$ cat src/rtl/spi_slave_sync_if.sv
// Core-side bundle of the SPI slave: RX/TX valid/ready handshakes,
// sticky error flags and the busy indication.
interface spi_slave_sync_if #(
  parameter int unsigned WIDTH = 8
);
  logic [WIDTH-1:0] rx_data;
  logic             rx_valid;
  logic             rx_ready;
  logic [WIDTH-1:0] tx_data;
  logic             tx_valid;
  logic             tx_ready;
  logic             rx_overrun;
  logic             tx_underrun;
  logic             clr_flags;
  logic             busy;

  // The SPI slave drives the status side of the bundle.
  modport slave (
    output rx_data, rx_valid, tx_ready, rx_overrun, tx_underrun, busy,
    input  rx_ready, tx_data, tx_valid, clr_flags
  );

  // The core consumes RX words and supplies TX words.
  modport master (
    input  rx_data, rx_valid, tx_ready, rx_overrun, tx_underrun, busy,
    output rx_ready, tx_data, tx_valid, clr_flags
  );
endinterface

$ cat src/rtl/spi_slave_sync.sv
// Oversampling SPI slave. SCLK, CS_n and MOSI are synchronised into clk,
// edges are detected one register later, and words are exchanged with the
// core through one buffered RX word and one TX holding register.
module spi_slave_sync #(
  parameter int unsigned      WIDTH       = 8,
  parameter bit               CPOL        = 1'b0,
  parameter bit               CPHA        = 1'b0,
  parameter bit               MSB_FIRST   = 1'b1,
  parameter int unsigned      SYNC_STAGES = 2,
  parameter logic [WIDTH-1:0] TX_IDLE     = '0
) (
  input  logic              clk,
  input  logic              rst,
  input  logic              sclk_in,
  input  logic              cs_n_in,
  input  logic              mosi_in,
  output logic              miso_out,
  output logic              miso_oe,
  spi_slave_sync_if.slave   core
);

  localparam int unsigned     CW        = $clog2(WIDTH);
  localparam int unsigned     FW        = $clog2(SYNC_STAGES + 2);
  localparam logic [CW-1:0]   LAST_BIT  = CW'(WIDTH - 1);
  localparam logic [FW-1:0]   FLUSH_CYC = FW'(SYNC_STAGES + 1);

  function automatic logic first_bit(input logic [WIDTH-1:0] w);
    return MSB_FIRST ? w[WIDTH-1] : w[0];
  endfunction

  function automatic logic [WIDTH-1:0] shift_out(input logic [WIDTH-1:0] w);
    return MSB_FIRST ? {w[WIDTH-2:0], 1'b0} : {1'b0, w[WIDTH-1:1]};
  endfunction

  function automatic logic [WIDTH-1:0] shift_in(input logic [WIDTH-1:0] w, input logic b);
    return MSB_FIRST ? {w[WIDTH-2:0], b} : {b, w[WIDTH-1:1]};
  endfunction

  logic [SYNC_STAGES-1:0] sclk_sync_q, sclk_sync_d;
  logic [SYNC_STAGES-1:0] cs_sync_q, cs_sync_d;
  logic [SYNC_STAGES-1:0] mosi_sync_q, mosi_sync_d;
  logic                   sclk_prev_q, sclk_prev_d;
  logic                   cs_n_prev_q, cs_n_prev_d;
  logic [FW-1:0]          flush_q, flush_d;
  logic                   armed_q, armed_d;
  logic [CW-1:0]          bit_cnt_q, bit_cnt_d;
  logic [WIDTH-1:0]       rx_sr_q, rx_sr_d;
  logic [WIDTH-1:0]       tx_sr_q, tx_sr_d;
  logic                   miso_q, miso_d;
  logic                   oe_q, oe_d;
  logic                   busy_q, busy_d;
  logic [WIDTH-1:0]       rx_data_q, rx_data_d;
  logic                   rx_valid_q, rx_valid_d;
  logic [WIDTH-1:0]       hold_q, hold_d;
  logic                   tx_ready_q, tx_ready_d;
  logic                   ovr_q, ovr_d;
  logic                   udr_q, udr_d;

  logic sclk_s, cs_n_s, mosi_s, sel_s;
  logic cs_assert_s, cs_deassert_s, lead_s, trail_s;
  logic sample_s, shift_edge_s, load_s, shift_s;
  logic [WIDTH-1:0] tx_word_s, tx_next_s, rx_word_s;

  // Synchronised pin views and edge/load-point decode.
  always_comb begin
    sclk_s        = sclk_sync_q[SYNC_STAGES-1];
    cs_n_s        = cs_sync_q[SYNC_STAGES-1];
    mosi_s        = mosi_sync_q[SYNC_STAGES-1];
    // Traffic is honoured only after a deassert has been seen since reset.
    sel_s         = armed_q && !cs_n_s;
    cs_assert_s   = armed_q && cs_n_prev_q && !cs_n_s;
    cs_deassert_s = armed_q && !cs_n_prev_q && cs_n_s;
    lead_s        = sel_s && (sclk_s != CPOL) && (sclk_prev_q == CPOL);
    trail_s       = sel_s && (sclk_s == CPOL) && (sclk_prev_q != CPOL);
    sample_s      = CPHA ? trail_s : lead_s;
    shift_edge_s  = CPHA ? lead_s : trail_s;
    // CPHA=0 loads at CS assert and at the trailing edge after a wrap;
    // CPHA=1 loads at the leading edge of bit 0.
    load_s        = CPHA ? (lead_s && (bit_cnt_q == '0))
                         : (cs_assert_s || (trail_s && (bit_cnt_q == '0)));
    shift_s       = shift_edge_s && !load_s;
  end

  // Next-state computation for synchronisers, shift paths and handshakes.
  always_comb begin
    sclk_sync_d = {sclk_sync_q[SYNC_STAGES-2:0], sclk_in};
    cs_sync_d   = {cs_sync_q[SYNC_STAGES-2:0], cs_n_in};
    mosi_sync_d = {mosi_sync_q[SYNC_STAGES-2:0], mosi_in};
    sclk_prev_d = sclk_s;
    cs_n_prev_d = cs_n_s;
    flush_d     = (flush_q == '0) ? flush_q : flush_q - FW'(1);
    armed_d     = armed_q || ((flush_q == '0) && cs_n_s);
    bit_cnt_d   = bit_cnt_q;
    rx_sr_d     = rx_sr_q;
    tx_sr_d     = tx_sr_q;
    miso_d      = miso_q;
    oe_d        = sel_s;
    busy_d      = sel_s;
    rx_data_d   = rx_data_q;
    rx_valid_d  = rx_valid_q;
    hold_d      = hold_q;
    tx_ready_d  = tx_ready_q;
    ovr_d       = ovr_q;
    udr_d       = udr_q;
    tx_word_s   = TX_IDLE;
    tx_next_s   = shift_out(tx_sr_q);
    rx_word_s   = shift_in(rx_sr_q, mosi_s);

    // Clear first so that a same-cycle set event wins.
    if (core.clr_flags) begin
      ovr_d = 1'b0;
      udr_d = 1'b0;
    end else begin
      ovr_d = ovr_q;
      udr_d = udr_q;
    end

    // Transmit path: holding state is taken before any same-cycle write.
    if (load_s) begin
      if (!tx_ready_q) begin
        tx_word_s  = hold_q;
        tx_ready_d = 1'b1;
      end else begin
        tx_word_s  = TX_IDLE;
        udr_d      = 1'b1;
      end
      tx_sr_d = tx_word_s;
      miso_d  = first_bit(tx_word_s);
    end else if (shift_s) begin
      tx_sr_d = tx_next_s;
      miso_d  = first_bit(tx_next_s);
    end else begin
      tx_sr_d = tx_sr_q;
    end

    // A write accepted in a load cycle is kept for the following word.
    if (core.tx_valid && tx_ready_q) begin
      hold_d     = core.tx_data;
      tx_ready_d = 1'b0;
    end else begin
      hold_d     = hold_q;
    end

    if (rx_valid_q && core.rx_ready) begin
      rx_valid_d = 1'b0;
    end else begin
      rx_valid_d = rx_valid_q;
    end

    // Receive path; CS edges discard any partial word.
    if (cs_assert_s || cs_deassert_s) begin
      bit_cnt_d = '0;
      rx_sr_d   = '0;
    end else if (sample_s) begin
      rx_sr_d = rx_word_s;
      if (bit_cnt_q == LAST_BIT) begin
        bit_cnt_d = '0;
        if (!rx_valid_q || core.rx_ready) begin
          rx_data_d  = rx_word_s;
          rx_valid_d = 1'b1;
        end else begin
          ovr_d = 1'b1;
        end
      end else begin
        bit_cnt_d = bit_cnt_q + CW'(1);
      end
    end else begin
      bit_cnt_d = bit_cnt_q;
    end
  end

  // State register with synchronous reset to idle pin levels.
  always_ff @(posedge clk) begin
    if (rst) begin
      sclk_sync_q <= {SYNC_STAGES{CPOL}};
      cs_sync_q   <= {SYNC_STAGES{1'b1}};
      mosi_sync_q <= '0;
      sclk_prev_q <= CPOL;
      cs_n_prev_q <= 1'b1;
      flush_q     <= FLUSH_CYC;
      armed_q     <= 1'b0;
      bit_cnt_q   <= '0;
      rx_sr_q     <= '0;
      tx_sr_q     <= TX_IDLE;
      miso_q      <= first_bit(TX_IDLE);
      oe_q        <= 1'b0;
      busy_q      <= 1'b0;
      rx_data_q   <= '0;
      rx_valid_q  <= 1'b0;
      hold_q      <= '0;
      tx_ready_q  <= 1'b1;
      ovr_q       <= 1'b0;
      udr_q       <= 1'b0;
    end else begin
      sclk_sync_q <= sclk_sync_d;
      cs_sync_q   <= cs_sync_d;
      mosi_sync_q <= mosi_sync_d;
      sclk_prev_q <= sclk_prev_d;
      cs_n_prev_q <= cs_n_prev_d;
      flush_q     <= flush_d;
      armed_q     <= armed_d;
      bit_cnt_q   <= bit_cnt_d;
      rx_sr_q     <= rx_sr_d;
      tx_sr_q     <= tx_sr_d;
      miso_q      <= miso_d;
      oe_q        <= oe_d;
      busy_q      <= busy_d;
      rx_data_q   <= rx_data_d;
      rx_valid_q  <= rx_valid_d;
      hold_q      <= hold_d;
      tx_ready_q  <= tx_ready_d;
      ovr_q       <= ovr_d;
      udr_q       <= udr_d;
    end
  end

  assign miso_out         = miso_q;
  assign miso_oe          = oe_q;
  assign core.rx_data     = rx_data_q;
  assign core.rx_valid    = rx_valid_q;
  assign core.tx_ready    = tx_ready_q;
  assign core.rx_overrun  = ovr_q;
  assign core.tx_underrun = udr_q;
  assign core.busy        = busy_q;

endmodule

$ cat src/flat_wrapper.sv
// flat-port wrapper written by rule: the top's interface ports become plain ports
module spi_slave_sync_flat 
#(
  parameter int unsigned      WIDTH       = 8,
  parameter bit               CPOL        = 1'b0,
  parameter bit               CPHA        = 1'b0,
  parameter bit               MSB_FIRST   = 1'b1,
  parameter int unsigned      SYNC_STAGES = 2,
  parameter logic [WIDTH-1:0] TX_IDLE     = '0
)
  (clk, rst, sclk_in, cs_n_in, mosi_in, miso_out, miso_oe, core_rx_data, core_rx_valid, core_tx_ready, core_rx_overrun, core_tx_underrun, core_busy, core_rx_ready, core_tx_data, core_tx_valid, core_clr_flags);
  spi_slave_sync_if #(.WIDTH(WIDTH)) core_i ();
  input  logic clk;
  input  logic rst;
  input  logic sclk_in;
  input  logic cs_n_in;
  input  logic mosi_in;
  output logic miso_out;
  output logic miso_oe;
  output wire logic [$bits(core_i.rx_data)-1:0] core_rx_data;
  output wire logic [$bits(core_i.rx_valid)-1:0] core_rx_valid;
  output wire logic [$bits(core_i.tx_ready)-1:0] core_tx_ready;
  output wire logic [$bits(core_i.rx_overrun)-1:0] core_rx_overrun;
  output wire logic [$bits(core_i.tx_underrun)-1:0] core_tx_underrun;
  output wire logic [$bits(core_i.busy)-1:0] core_busy;
  input wire logic [$bits(core_i.rx_ready)-1:0] core_rx_ready;
  input wire logic [$bits(core_i.tx_data)-1:0] core_tx_data;
  input wire logic [$bits(core_i.tx_valid)-1:0] core_tx_valid;
  input wire logic [$bits(core_i.clr_flags)-1:0] core_clr_flags;
  assign core_rx_data = core_i.rx_data;
  assign core_rx_valid = core_i.rx_valid;
  assign core_tx_ready = core_i.tx_ready;
  assign core_rx_overrun = core_i.rx_overrun;
  assign core_tx_underrun = core_i.tx_underrun;
  assign core_busy = core_i.busy;
  assign core_i.rx_ready = core_rx_ready;
  assign core_i.tx_data = core_tx_data;
  assign core_i.tx_valid = core_tx_valid;
  assign core_i.clr_flags = core_clr_flags;
  spi_slave_sync #(.WIDTH(WIDTH), .CPOL(CPOL), .CPHA(CPHA), .MSB_FIRST(MSB_FIRST), .SYNC_STAGES(SYNC_STAGES), .TX_IDLE(TX_IDLE)) u_core (.clk(clk), .rst(rst), .sclk_in(sclk_in), .cs_n_in(cs_n_in), .mosi_in(mosi_in), .miso_out(miso_out), .miso_oe(miso_oe), .core(core_i));
endmodule
$ cat config.mk
export PLATFORM = asap7
export DESIGN_NAME = spi_slave_sync_flat
export DESIGN_NICKNAME = d
export VERILOG_FILES = /design/src/rtl/spi_slave_sync_if.sv /design/src/rtl/spi_slave_sync.sv /design/src/flat_wrapper.sv
export SDC_FILE = /design/constraint.sdc
export NUM_CORES = 1
export LEC_CHECK = 0
export ABC_CLOCK_PERIOD_IN_PS = 485
export BUFFER_PORTS_ARGS = -buffer_cell BUFx4_ASAP7_75t_R
export CORE_MARGIN = 1.5
export CORE_UTILIZATION = 30
export CORNER = WC
export DETAILED_ROUTE_END_ITERATION = 8
export PLACE_DENSITY_LB_ADDON = 0.2
export SLEW_MARGIN = 30
export SYNTH_ARGS = -nofsm -noshare
export SYNTH_HDL_FRONTEND = slang
export SYNTH_SLANG_ARGS = --single-unit
export TNS_END_PERCENT = 1
$ cat constraint.sdc
# times in ps, capacitances in fF
create_clock -name clk -period 485 [get_ports clk]
set_input_delay 97 -clock clk [delete_from_list [all_inputs] [get_ports clk]]
set_output_delay 97 -clock clk [all_outputs]
set_load 5 [all_outputs]
# Yosys cells after proc, flatten, opt, wreduce, memory -nomap -nowiden
# Index checks and enable logic that the tools add are counted.
# totals
register_bits,50
in_bits,16
out_inout_bits,15
elab_cells,73
# classes
n_addsub,2
n_eq_ne,1
mux,21
bitwise_logic,3
reduce_logical,28
# ops
op,n
2-to-1 mux 1 bit,17
logical AND 1 bit,14
2-to-1 mux 7 bit,2
2-to-1 mux 8 bit,1
zero test 1 bit,4
logical OR 1 bit,4
AND reduction 4 bit,1
nonzero test 2 bit,2
adder 3 x 1 -> 3 bit (second input constant),1
equality test 3 bit (second input constant),1
zero test 3 bit,1
2-to-1 mux 3 bit,1
NOT 1 bit,3
zero test 2 bit,1
OR reduction 2 bit,1
subtractor 2 x 1 -> 2 bit (second input constant),1

# Logic depth before layout (Yosys ltp)
# Gate-level depths: netlist of the first run.
# logic_depth
word_depth,10
ltp_mapped,6

# Least setup slack after synthesis of the first run
# OpenSTA, ideal clock, no wires.
# synth_path
path_kind,flip-flop to flip-flop
from,register u_core.bit_cnt_q[0]
to,"register u_core.rx_data_q[2], in the netlist u_core.core.rx_data[2]"
arrival_ps,402.2
required_ps,477.1
path_slack_ps,74.9
stages_incl_launch_ff,7
cell_sequence,DFFHQNx1 -> OR3x1 -> OR5x1 -> BUFx6f -> OR3x1 -> OA211x2 -> BUFx6f
# synth_between
elab_chain_len,2
# synth_rtl
item,line_no,source
start: declaration,spi_slave_sync.sv:46,"logic [CW-1:0] bit_cnt_q, bit_cnt_d;"
start signal: assignment,spi_slave_sync.sv:202,bit_cnt_q <= bit_cnt_d;
equality test 3 bit,spi_slave_sync.sv:156,if (bit_cnt_q == LAST_BIT) begin
AND reduction 4 bit (no line),-,
end signal: assignment,spi_slave_sync.sv:208,rx_data_q <= rx_data_d;
end: declaration,spi_slave_sync.sv:52,"logic [WIDTH-1:0] rx_data_q, rx_data_d;"
# No other way between the ends.
# A chain may end at the register's enable or synchronous reset.

# Worst setup path in the final report of the first run
# layout_path
from,"register u_core.tx_ready_q, in the netlist u_core.core.tx_ready"
to,output core_tx_ready
# layout_rtl
item,line_no,source
start: declaration,spi_slave_sync.sv:55,"logic tx_ready_q, tx_ready_d;"
start signal: assignment,spi_slave_sync.sv:211,tx_ready_q <= tx_ready_d;
end: declaration,flat_wrapper.sv:22,output wire logic [$bits(core_i.tx_ready)-1:0] core_tx_ready;
# No word-level cell between the ends.

==> results of run 1 <==
-- routing by layer --
metal / track usage [%] / part of all wire, % / vias to the layer above
M4: 1.86 / 7.6 / 21
M6: 0 / 0 / 0
M2: 7.78 / 43 / 1005
M3: 7.03 / 46 / 61
M7: 0 / 0 / -
M5: 1.13 / 2.9 / 0
M1: - / - / 769
-- worst max-delay path, cell delays in order (launching register included) --
cell	delay, ps
DFFHQNx1	122
INVx1	55
BUFx4	62
-- metrics by stage --
stage / util (%) / hold WS [ps]
detailed placement: 33.8 / 68.8
global placement: 33.6 / 68.8
global route: 34.5 / 29.5
finish: 34.5 / 39.3
CTS: 34.5 / 36.7
floorplan: - / 67.4
-- Yosys cell counts, types with 5 or more instances --
cell      number  area [um2]
NAND2x1       19        1.66
OR2x2          8       0.700
DFFHQNx1      50        14.6
AOI221x1       6        1.22
AOI211x1       5       0.875
INVx1         32        1.40
NOR2x1         9       0.787
AND3x1         5       0.437
OA211x2       26        3.03
AND2x2         5       0.437
AO21x1         7       0.612
OA21x2         7       0.714
BUFx2         30        2.19
-- power by group --
| group | switching (mW) | total [mW] | internal [mW] |
|---|---|---|---|
| sequential | 0.00194 | 0.101 | 0.0984 |
| clock | 0.0313 | 0.0467 | 0.0154 |
| combinational | 0.00608 | 0.0132 | 0.00686 |
| total | 0.0393 | 0.160 | 0.121 |
-- kinds of logic after synthesis --
logic type	after synthesis
buffers and inverters	65
AO/OA/AOI/OAI	59
AND/OR/NAND/NOR	54
flip-flops	50
XOR/XNOR	2
-- cell type report --
| type | instances | area [um2] |
|---|---|---|
| inverters | 32 | 1.40 |
| fillers | 494 | 66.4 |
| well taps | 74 | 2.16 |
| multi-input cells | 115 | 12.6 |
| clock buffers | 7 | 0.598 |
| clock inverters | 1 | 0.102 |
| repair buffers | 36 | 3.57 |
| flip-flops and latches | 50 | 14.6 |
-- registers in the layout (all words and copies together) (netlist names), 2 cells and up --
| name | flops |
|---|---|
| u_core.hold_q | 8 |
| u_core.rx_sr_q | 7 |
| u_core.tx_sr_q | 7 |
| u_core.bit_cnt_q | 3 |
| u_core.sclk_sync_q | 2 |
| u_core.core.rx_data | 8 |
| u_core.flush_q | 2 |
| u_core.mosi_sync_q | 2 |
| u_core.cs_sync_q | 2 |
-- worst max path at each step --
stage                          from  slack [ps]                endpoint
5_1_grt        u_core.core.tx_ready          39           core_tx_ready
3_3_place_gp    u_core.bit_cnt_q[0]          82  u_core.core.rx_data[2]
4_1_cts        u_core.core.tx_ready          57           core_tx_ready
6_report       u_core.core.tx_ready          62           core_tx_ready
3_5_place_dp    u_core.bit_cnt_q[0]          79  u_core.core.rx_data[0]
2_1_floorplan   u_core.bit_cnt_q[0]          75  u_core.core.rx_data[2]
==> impl_metrics.csv, run 1 <==
group,metric,value,unit
status,status,"complete, no violations",
min_path,hold_path_class,"in2reg",
timing,fin_tns_setup,0,ps
global_routing,grt_pass1_wl,832,um
clocking,clock-root-buffer,"BUFx2",
pwr,leakagePower,446,nW
critical_path,critical_path_class,"reg2out",
detailed_routing,wl_per_cell,1.63,um
final_layout,area_growth,12.2,%
clocking,post-cts-setup-buffer-count,0,
die,row_count,37,
final_layout,layout_common_cells,"DFFHQNx1, INVx1, BUFx4",
min_path,hp-start,"sclk_in",
final_layout,layout-drive-gt1-share,38.6,%
critical_path,required,388,ps
place,dp_cells,307,
clocking,cts_buffers,5,
detailed_routing,m2Wirelength,220,um
clocking,clockBufferDepth,2,
critical_path,endpoint_kind,"output pin",
global_routing,gr-total-overflow,0,
logic_synthesis,synth-compound-area-share,23.7,%
logic_synthesis,synth_xor_xnor_area_share,1.03,%
place,dp_slack,79.5,ps
clocking,clock_latency,88,ps
min_path,worstHoldEndpoint,"u_core.sclk_sync_q[0]",
timing,relSlewSlack,43.8,%
detailed_routing,wl_m3,239,um
clocking,clk_pin_slew_worst_paths,71,ps
timing,min_period_over_period,87.2,%
logic_synthesis,synth_fa_ha_area_share,0,%
logic_synthesis,synth_top_flop_cell,"DFFHQNx1",
timing,clock_skew,10.1,ps
logic_synthesis,async_flop_share,0,%
final_layout,nets,256,
timing,rsz0062_at_grt,"no",
clocking,cts_resized,0,
detailed_routing,ant_nets,0,
die,core_area,101,um2
critical_path,cp_max_fo,6,
die,die_width,13.2,um
critical_path,r2r_start,"u_core.bit_cnt_q[0]",
detailed_routing,wl_m4,39,um
detailed_routing,drcViolationCount,0,
place,placed_area,34.3,um2
die,dieArea,174,um2
critical_path,r2r-end,"u_core.core.rx_data[0]",
pwr,total_power,0.160,mW
critical_path,rr_worst_depth,5,
die,die-height,13.2,um
logic_synthesis,synth_cells,230,
logic_synthesis,synthDistinctLibCells,22,
detailed_routing,drtIter0Drc,23,
critical_path,r2r_slack,70,ps
logic_synthesis,synthSimpleGateAreaFrac,15.6,%
pwr,power_density,4580,mW/mm2
critical_path,cp-start-kind,"flop",
timing,setup_violations,0,
final_layout,final_area,35.0,um2
clocking,cts_tree,"done",
timing,fmax,2360,MHz
logic_synthesis,synth_area_per_cell,0.136,um2
die,initial_core_util,30.8,%
clocking,cts_hold_buf,0,
run,drv_cap,0,
critical_path,crit_arrival,326,ps
place,io_buffers,30,
timing,worstMarginPinSlew,180,ps
final_layout,final_cell_count_no_fill,315,
pwr,max-vdd-ir-drop,0.00119,V
clocking,cts.sinks,50,
timing,drv_slew,0,
timing,fin_crit,423,ps
logic_synthesis,ys_ff_latch,50,
logic_synthesis,yosysWarnings,1,
min_path,min_path_cells,2,
global_routing,grt_start_max_net_pins,19,
logic_synthesis,mappedNetlistArea,31.2,um2
clocking,htreeDepth,2,
timing,hold_viol,0,
detailed_routing,vias,1856,
die,ios,31,
detailed_routing,first_pass_iters,3,
final_layout,final_common_cell,"DFFHQNx1",
place,place_congestion,0.508,
global_routing,track_usage,3.64,%
logic_synthesis,syn-num-nets,246,
logic_synthesis,ys_seq_area_share,46.8,%
place,hpwlAfterDp,375,um
timing,layout_setup_ws,62.1,ps
detailed_routing,finalWirelength,515,um
final_layout,insertedDiodeCount,0,
detailed_routing,viasPerCell,5.89,
logic_synthesis,synth_comb_area_leader,"compound AO/OA/AOI/OAI gates",
global_routing,grt_pass1_vias,1803,
No activity file was read; power rests on OpenSTA's default activity.
==> run 2: changes to the inputs <==
==> constraint.sdc (replaced) <==
# times in ps, capacitances in fF
create_clock -name clk -period 485 [get_ports clk]
set_input_delay 48.5 -clock clk [delete_from_list [all_inputs] [get_ports clk]]
set_output_delay 48.5 -clock clk [all_outputs]
set_load 5 [all_outputs]
==> impl_metrics.csv, run 2 (synthesis results as in run 1) <==
group,metric,value,unit
clocking,clock_latency,85,ps
timing,fin_tns_setup,0,ps
timing,relSlewSlack,43.9,%
pwr,clkPwrFrac,27.3,%
critical_path,critPathMostFrequentCell,"OR3x1",
timing,layout_setup_ws,70.0,ps
die,ios,31,
clocking,cts_buffers,5,
pwr,seqPwrFrac,63.9,%
timing,worstMarginPinSlew,179,ps
final_layout,area_growth,13.4,%
clocking,clock-root-buffer,"BUFx2",
critical_path,r2r_start,"u_core.bit_cnt_q[0]",
timing,min_period_over_period,85.6,%
pwr,leakagePower,450,nW
detailed_routing,vias,1836,
pwr,total_power,0.157,mW
die,die-height,13.2,um
die,core_area,101,um2
final_layout,layout_common_cells,"DFFHQNx1, INVx1, BUFx4",
pwr,power_density,4450,mW/mm2
clocking,htreeDepth,2,
global_routing,grt_start_max_net_pins,21,
detailed_routing,viasPerCell,5.72,
clocking,cts.sinks,50,
final_layout,layout-drive-gt1-share,40.1,%
clocking,clk_pin_slew_worst_paths,73,ps
die,row_count,37,
critical_path,slowest_delay,119,ps
pwr,power_frac_comb,8.8,%
run,drv_cap,0,
critical_path,r2r-end,"u_core.core.rx_data[0]",
place,dp_slack,78.3,ps
timing,setup_violations,0,
min_path,hold_path_class,"in2reg",
detailed_routing,wl_per_cell,1.59,um
critical_path,cp-start-kind,"flop",
pwr,max-vdd-ir-drop,0.00124,V
global_routing,grt_pass1_vias,1786,
detailed_routing,ant_nets,0,
place,io_buffers,30,
critical_path,cp_max_fo,11,
detailed_routing,drcViolationCount,0,
critical_path,crit_arrival,500,ps
die,initial_core_util,30.8,%
clocking,cts_tree,"done",
place,hpwlAfterDp,369,um
min_path,hp-start,"core_tx_data[5]",
status,status,"complete, no violations",
timing,clock_skew,9.14,ps
die,die_width,13.2,um
detailed_routing,first_pass_iters,3,
final_layout,insertedDiodeCount,0,
detailed_routing,drtIter0Drc,55,
critical_path,path_cells,"OR3x1 -> OR5x1 -> BUFx2 -> OR3x1 -> OA211x2",
critical_path,r2r_slack,70,ps
global_routing,gr-total-overflow,0,
timing,fmax,2410,MHz
timing,hold_viol,0,
final_layout,final_cell_count_no_fill,321,
final_layout,fin_util,34.9,%
min_path,min_path_cells,2,
timing,drv_slew,0,
final_layout,final_common_cell,"DFFHQNx1",
critical_path,endpoint_kind,"flop",
critical_path,required,570,ps
pwr,power.switching,0.0383,mW
die,dieArea,174,um2
final_layout,nets,262,
clocking,clockBufferDepth,2,
global_routing,grt_pass1_wl,843,um
place,dp_cells,305,
pwr,sw_frac_of_total,24.3,%
min_path,worstHoldEndpoint,"u_core.hold_q[5]",
critical_path,rr_worst_depth,5,
detailed_routing,finalWirelength,511,um
global_routing,track_usage,3.67,%
critical_path,crit_slowest_cell,"DFFHQNx1",
place,place_congestion,0.506,
critical_path,critical_path_class,"reg2reg",
timing,rsz0062_at_grt,"no",
pwr,internal-power,0.119,mW
timing,fin_crit,415,ps
## run 2: changes by cell type in the layout (fill, tap and decap cells not counted)
cell	before	now
BUFx2	8	14
INVx5	1	0
BUFx4f	3	2
INVx3	0	2
## run 2: worst max-delay path by stage
stage / from / to / slack, ps / depth (start not counted)
floorplan: u_core.bit_cnt_q[0] / u_core.core.rx_data[2] / 75 / 6
global placement: u_core.bit_cnt_q[0] / u_core.core.rx_data[2] / 82 / 5
detailed placement: u_core.bit_cnt_q[0] / u_core.core.rx_data[0] / 78 / 5
CTS: u_core.bit_cnt_q[0] / u_core.core.rx_data[0] / 70 / 5
global route: u_core.bit_cnt_q[0] / u_core.core.rx_data[3] / 57 / 5
finish: u_core.bit_cnt_q[0] / u_core.core.rx_data[0] / 70 / 5
## run 2: worst max-delay path, delay by kind of cell, from the launching register on
family / cells / cell delay [ps]
AOI/OAI and AO/OA: 1 / 53
buffers and inverters: 1 / 56
DFF: 1 / 119
and+or+nand+nor: 3 / 187
## run 2: per-layer routing
layer / global-route usage [%] / vias up / wire length [um]
M1: - / 781 / -
M2: 8.11 / 974 / 221
M3: 7.06 / 60 / 241
M4: 1.72 / 21 / 33
M5: 1.04 / 0 / 14
M6: 0 / 0 / 0
M7: 0 / - / 0
## run 2: area by class of cell
class | count | area [um2]
multi-input combinational | 115 | 12.6
clock inverter | 2 | 0.146
sequential | 50 | 14.6
fill | 489 | 66.1
tap | 74 | 2.16
clock buffer | 6 | 0.481
timing repair buffer | 42 | 4.01
inverter | 32 | 1.40
## run 2: what timing repair did
item / in CTS / in global routing
endpoints found under the hold margin: 4 / 4
setup buffers: 0 / 0
gates resized for setup: 0 / 0
hold buffers: 4 / 4
## run 2: stage by stage
step	hold slack [ps]	cell area [um2]
floorplan	58.1	31.2
finish	8.84	35.4
global placement	69.5	33.9
detailed placement	70.2	34.1
CTS	6.39	35.1
global route	0.171	35.4
## run 2: power groups by stage
stage	logic [mW]	registers, mW	clock network (mW)
2_1_floorplan	0.0107	0.104	0
5_1_grt	0.0147	0.101	0.0475
3_5_place_dp	0.0132	0.104	0
6_report	0.0139	0.100	0.0429
3_3_place_gp	0.0131	0.104	0
4_1_cts	0.0136	0.101	0.0445
==> run 3: changes to the inputs <==
Settings changed: GPL_ROUTABILITY_DRIVEN set to 0, PLACE_DENSITY set to 0.6, PLACE_DENSITY_LB_ADDON 0.2 to unset.
==> impl_metrics.csv, run 3 (synthesis results as in run 1) <==
group,metric,value,unit
final_layout,layout_common_cells,"DFFHQNx1, INVx1, BUFx4",
detailed_routing,wl_per_cell,1.58,um
die,die_width,13.2,um
min_path,min_path_cells,2,
pwr,clkPwrFrac,27.3,%
pwr,power.switching,0.0382,mW
min_path,hold_path_class,"in2reg",
timing,hold_viol,0,
die,die-height,13.2,um
final_layout,final_common_cell,"DFFHQNx1",
critical_path,r2r-end,"u_core.core.rx_data[0]",
final_layout,area_growth,12.7,%
global_routing,grt_start_max_net_pins,20,
place,io_buffers,30,
detailed_routing,drcViolationCount,0,
final_layout,insertedDiodeCount,0,
pwr,seqPwrFrac,64.0,%
critical_path,critPathMostFrequentCell,"OR3x1",
timing,fin_crit,408,ps
timing,drv_slew,0,
pwr,leakagePower,446,nW
final_layout,layout-drive-gt1-share,39.3,%
detailed_routing,viasPerCell,5.87,
run,drv_cap,0,
critical_path,crit_buf_inv,1,
timing,fmax,2450,MHz
die,row_count,37,
critical_path,cp-start-kind,"flop",
detailed_routing,ant_nets,0,
timing,worstMarginPinSlew,175,ps
min_path,hp-start,"core_tx_data[7]",
critical_path,endpoint_kind,"flop",
critical_path,critical_path_class,"reg2reg",
detailed_routing,drtIter0Drc,86,
min_path,worstHoldEndpoint,"u_core.hold_q[7]",
detailed_routing,vias,1868,
place,hpwlAfterDp,362,um
critical_path,cp_max_fo,11,
clocking,htreeDepth,2,
critical_path,crit_slowest_cell,"DFFHQNx1",
timing,rsz0062_at_grt,"no",
pwr,max-vdd-ir-drop,0.00116,V
clocking,clock_latency,87,ps
clocking,post-cts-setup-buffer-count,0,
global_routing,track_usage,3.67,%
pwr,power_density,4470,mW/mm2
pwr,sw_frac_of_total,24.3,%
pwr,power_frac_comb,8.7,%
die,dieArea,174,um2
clocking,cts.sinks,50,
detailed_routing,first_pass_iters,3,
global_routing,gr-total-overflow,0,
critical_path,slowest_delay,120,ps
final_layout,final.fill_count,510,
clocking,clockBufferDepth,2,
status,status,"complete, no violations",
critical_path,r2r_slack,77,ps
critical_path,r2r_start,"u_core.bit_cnt_q[0]",
clocking,cts_tree,"done",
timing,clock_skew,10.3,ps
critical_path,required,581,ps
final_layout,nets,259,
critical_path,path_cells,"OR3x1 -> OR5x1 -> BUFx2 -> OR3x1 -> OA211x2",
clocking,clk_pin_slew_worst_paths,72,ps
timing,setup_violations,0,
timing,fin_tns_setup,0,ps
critical_path,crit_arrival,504,ps
die,core_area,101,um2
global_routing,grt_pass1_vias,1788,
critical_path,rr_worst_depth,5,
timing,holdWs,10.6,ps
clocking,cts_buffers,5,
pwr,internal-power,0.118,mW
detailed_routing,finalWirelength,504,um
timing,min_period_over_period,84.1,%
die,ios,31,
critical_path,path_delay_family,"simple AND/OR/NAND/NOR gates",
timing,relSlewSlack,45.3,%
clocking,clock-root-buffer,"BUFx2",
die,initial_core_util,30.8,%
global_routing,grt_pass1_wl,845,um
[run 3: layout make-up]
class                           count  area [um2]  area share, %
Clock buffer                        6       0.481           1.37
Timing Repair Buffer               39        3.79           10.8
Sequential cell                    50        14.6           41.5
Multi-Input combinational cell    115        12.6           35.8
Tap cell                           74        2.16           6.14
Clock inverter                      2       0.146          0.415
Inverter                           32        1.40           3.98
[run 3: what timing repair did]
item,4_1_cts,5_1_grt
hold buffers,3,2
gates resized for setup,0,0
endpoints found under the hold margin,3,2
[run 3: stage by stage]
step           area, um2  utilization, %  instances  setup slack, ps  total power, mW
3_5_place_dp        34.1            33.7        305             80.3            0.118
4_1_cts             35.0            34.5        316             78.4            0.158
5_1_grt             35.1            34.6        318             59.7            0.162
6_report            35.1            34.6        318             77.3            0.157
2_1_floorplan       31.2               -        230             74.9            0.115
3_3_place_gp        34.1            33.7        305             84.5            0.117
[run 3: how the worst max path moves through the flow]
| stage | from | end | slack [ps] | cells after the start |
|---|---|---|---|---|
| 2_1_floorplan | u_core.bit_cnt_q[0] | u_core.core.rx_data[2] | 75 | 6 |
| 3_3_place_gp | u_core.bit_cnt_q[0] | u_core.core.rx_data[3] | 85 | 5 |
| 3_5_place_dp | u_core.bit_cnt_q[0] | u_core.core.rx_data[0] | 80 | 5 |
| 4_1_cts | u_core.bit_cnt_q[0] | u_core.core.rx_data[6] | 78 | 5 |
| 5_1_grt | u_core.bit_cnt_q[0] | u_core.core.rx_data[6] | 60 | 5 |
| 6_report | u_core.bit_cnt_q[0] | u_core.core.rx_data[0] | 77 | 5 |
[run 3: power groups by stage]
| stage | combinational, mW | clock (mW) | sequential [mW] |
|---|---|---|---|
| floorplan | 0.0107 | 0 | 0.104 |
| global placement | 0.0131 | 0 | 0.104 |
| detailed placement | 0.0132 | 0 | 0.104 |
| CTS | 0.0136 | 0.0439 | 0.100 |
| global route | 0.0145 | 0.0468 | 0.101 |
| finish | 0.0137 | 0.0429 | 0.100 |
[run 3: metal layers]
layer	track usage, %	vias to the layer above	routed length, um
M1	-	775	-
M2	8.30	1000	216
M3	6.84	73	232
M4	1.70	20	41
M5	1.13	0	14
M6	0	0	0
M7	0	-	0
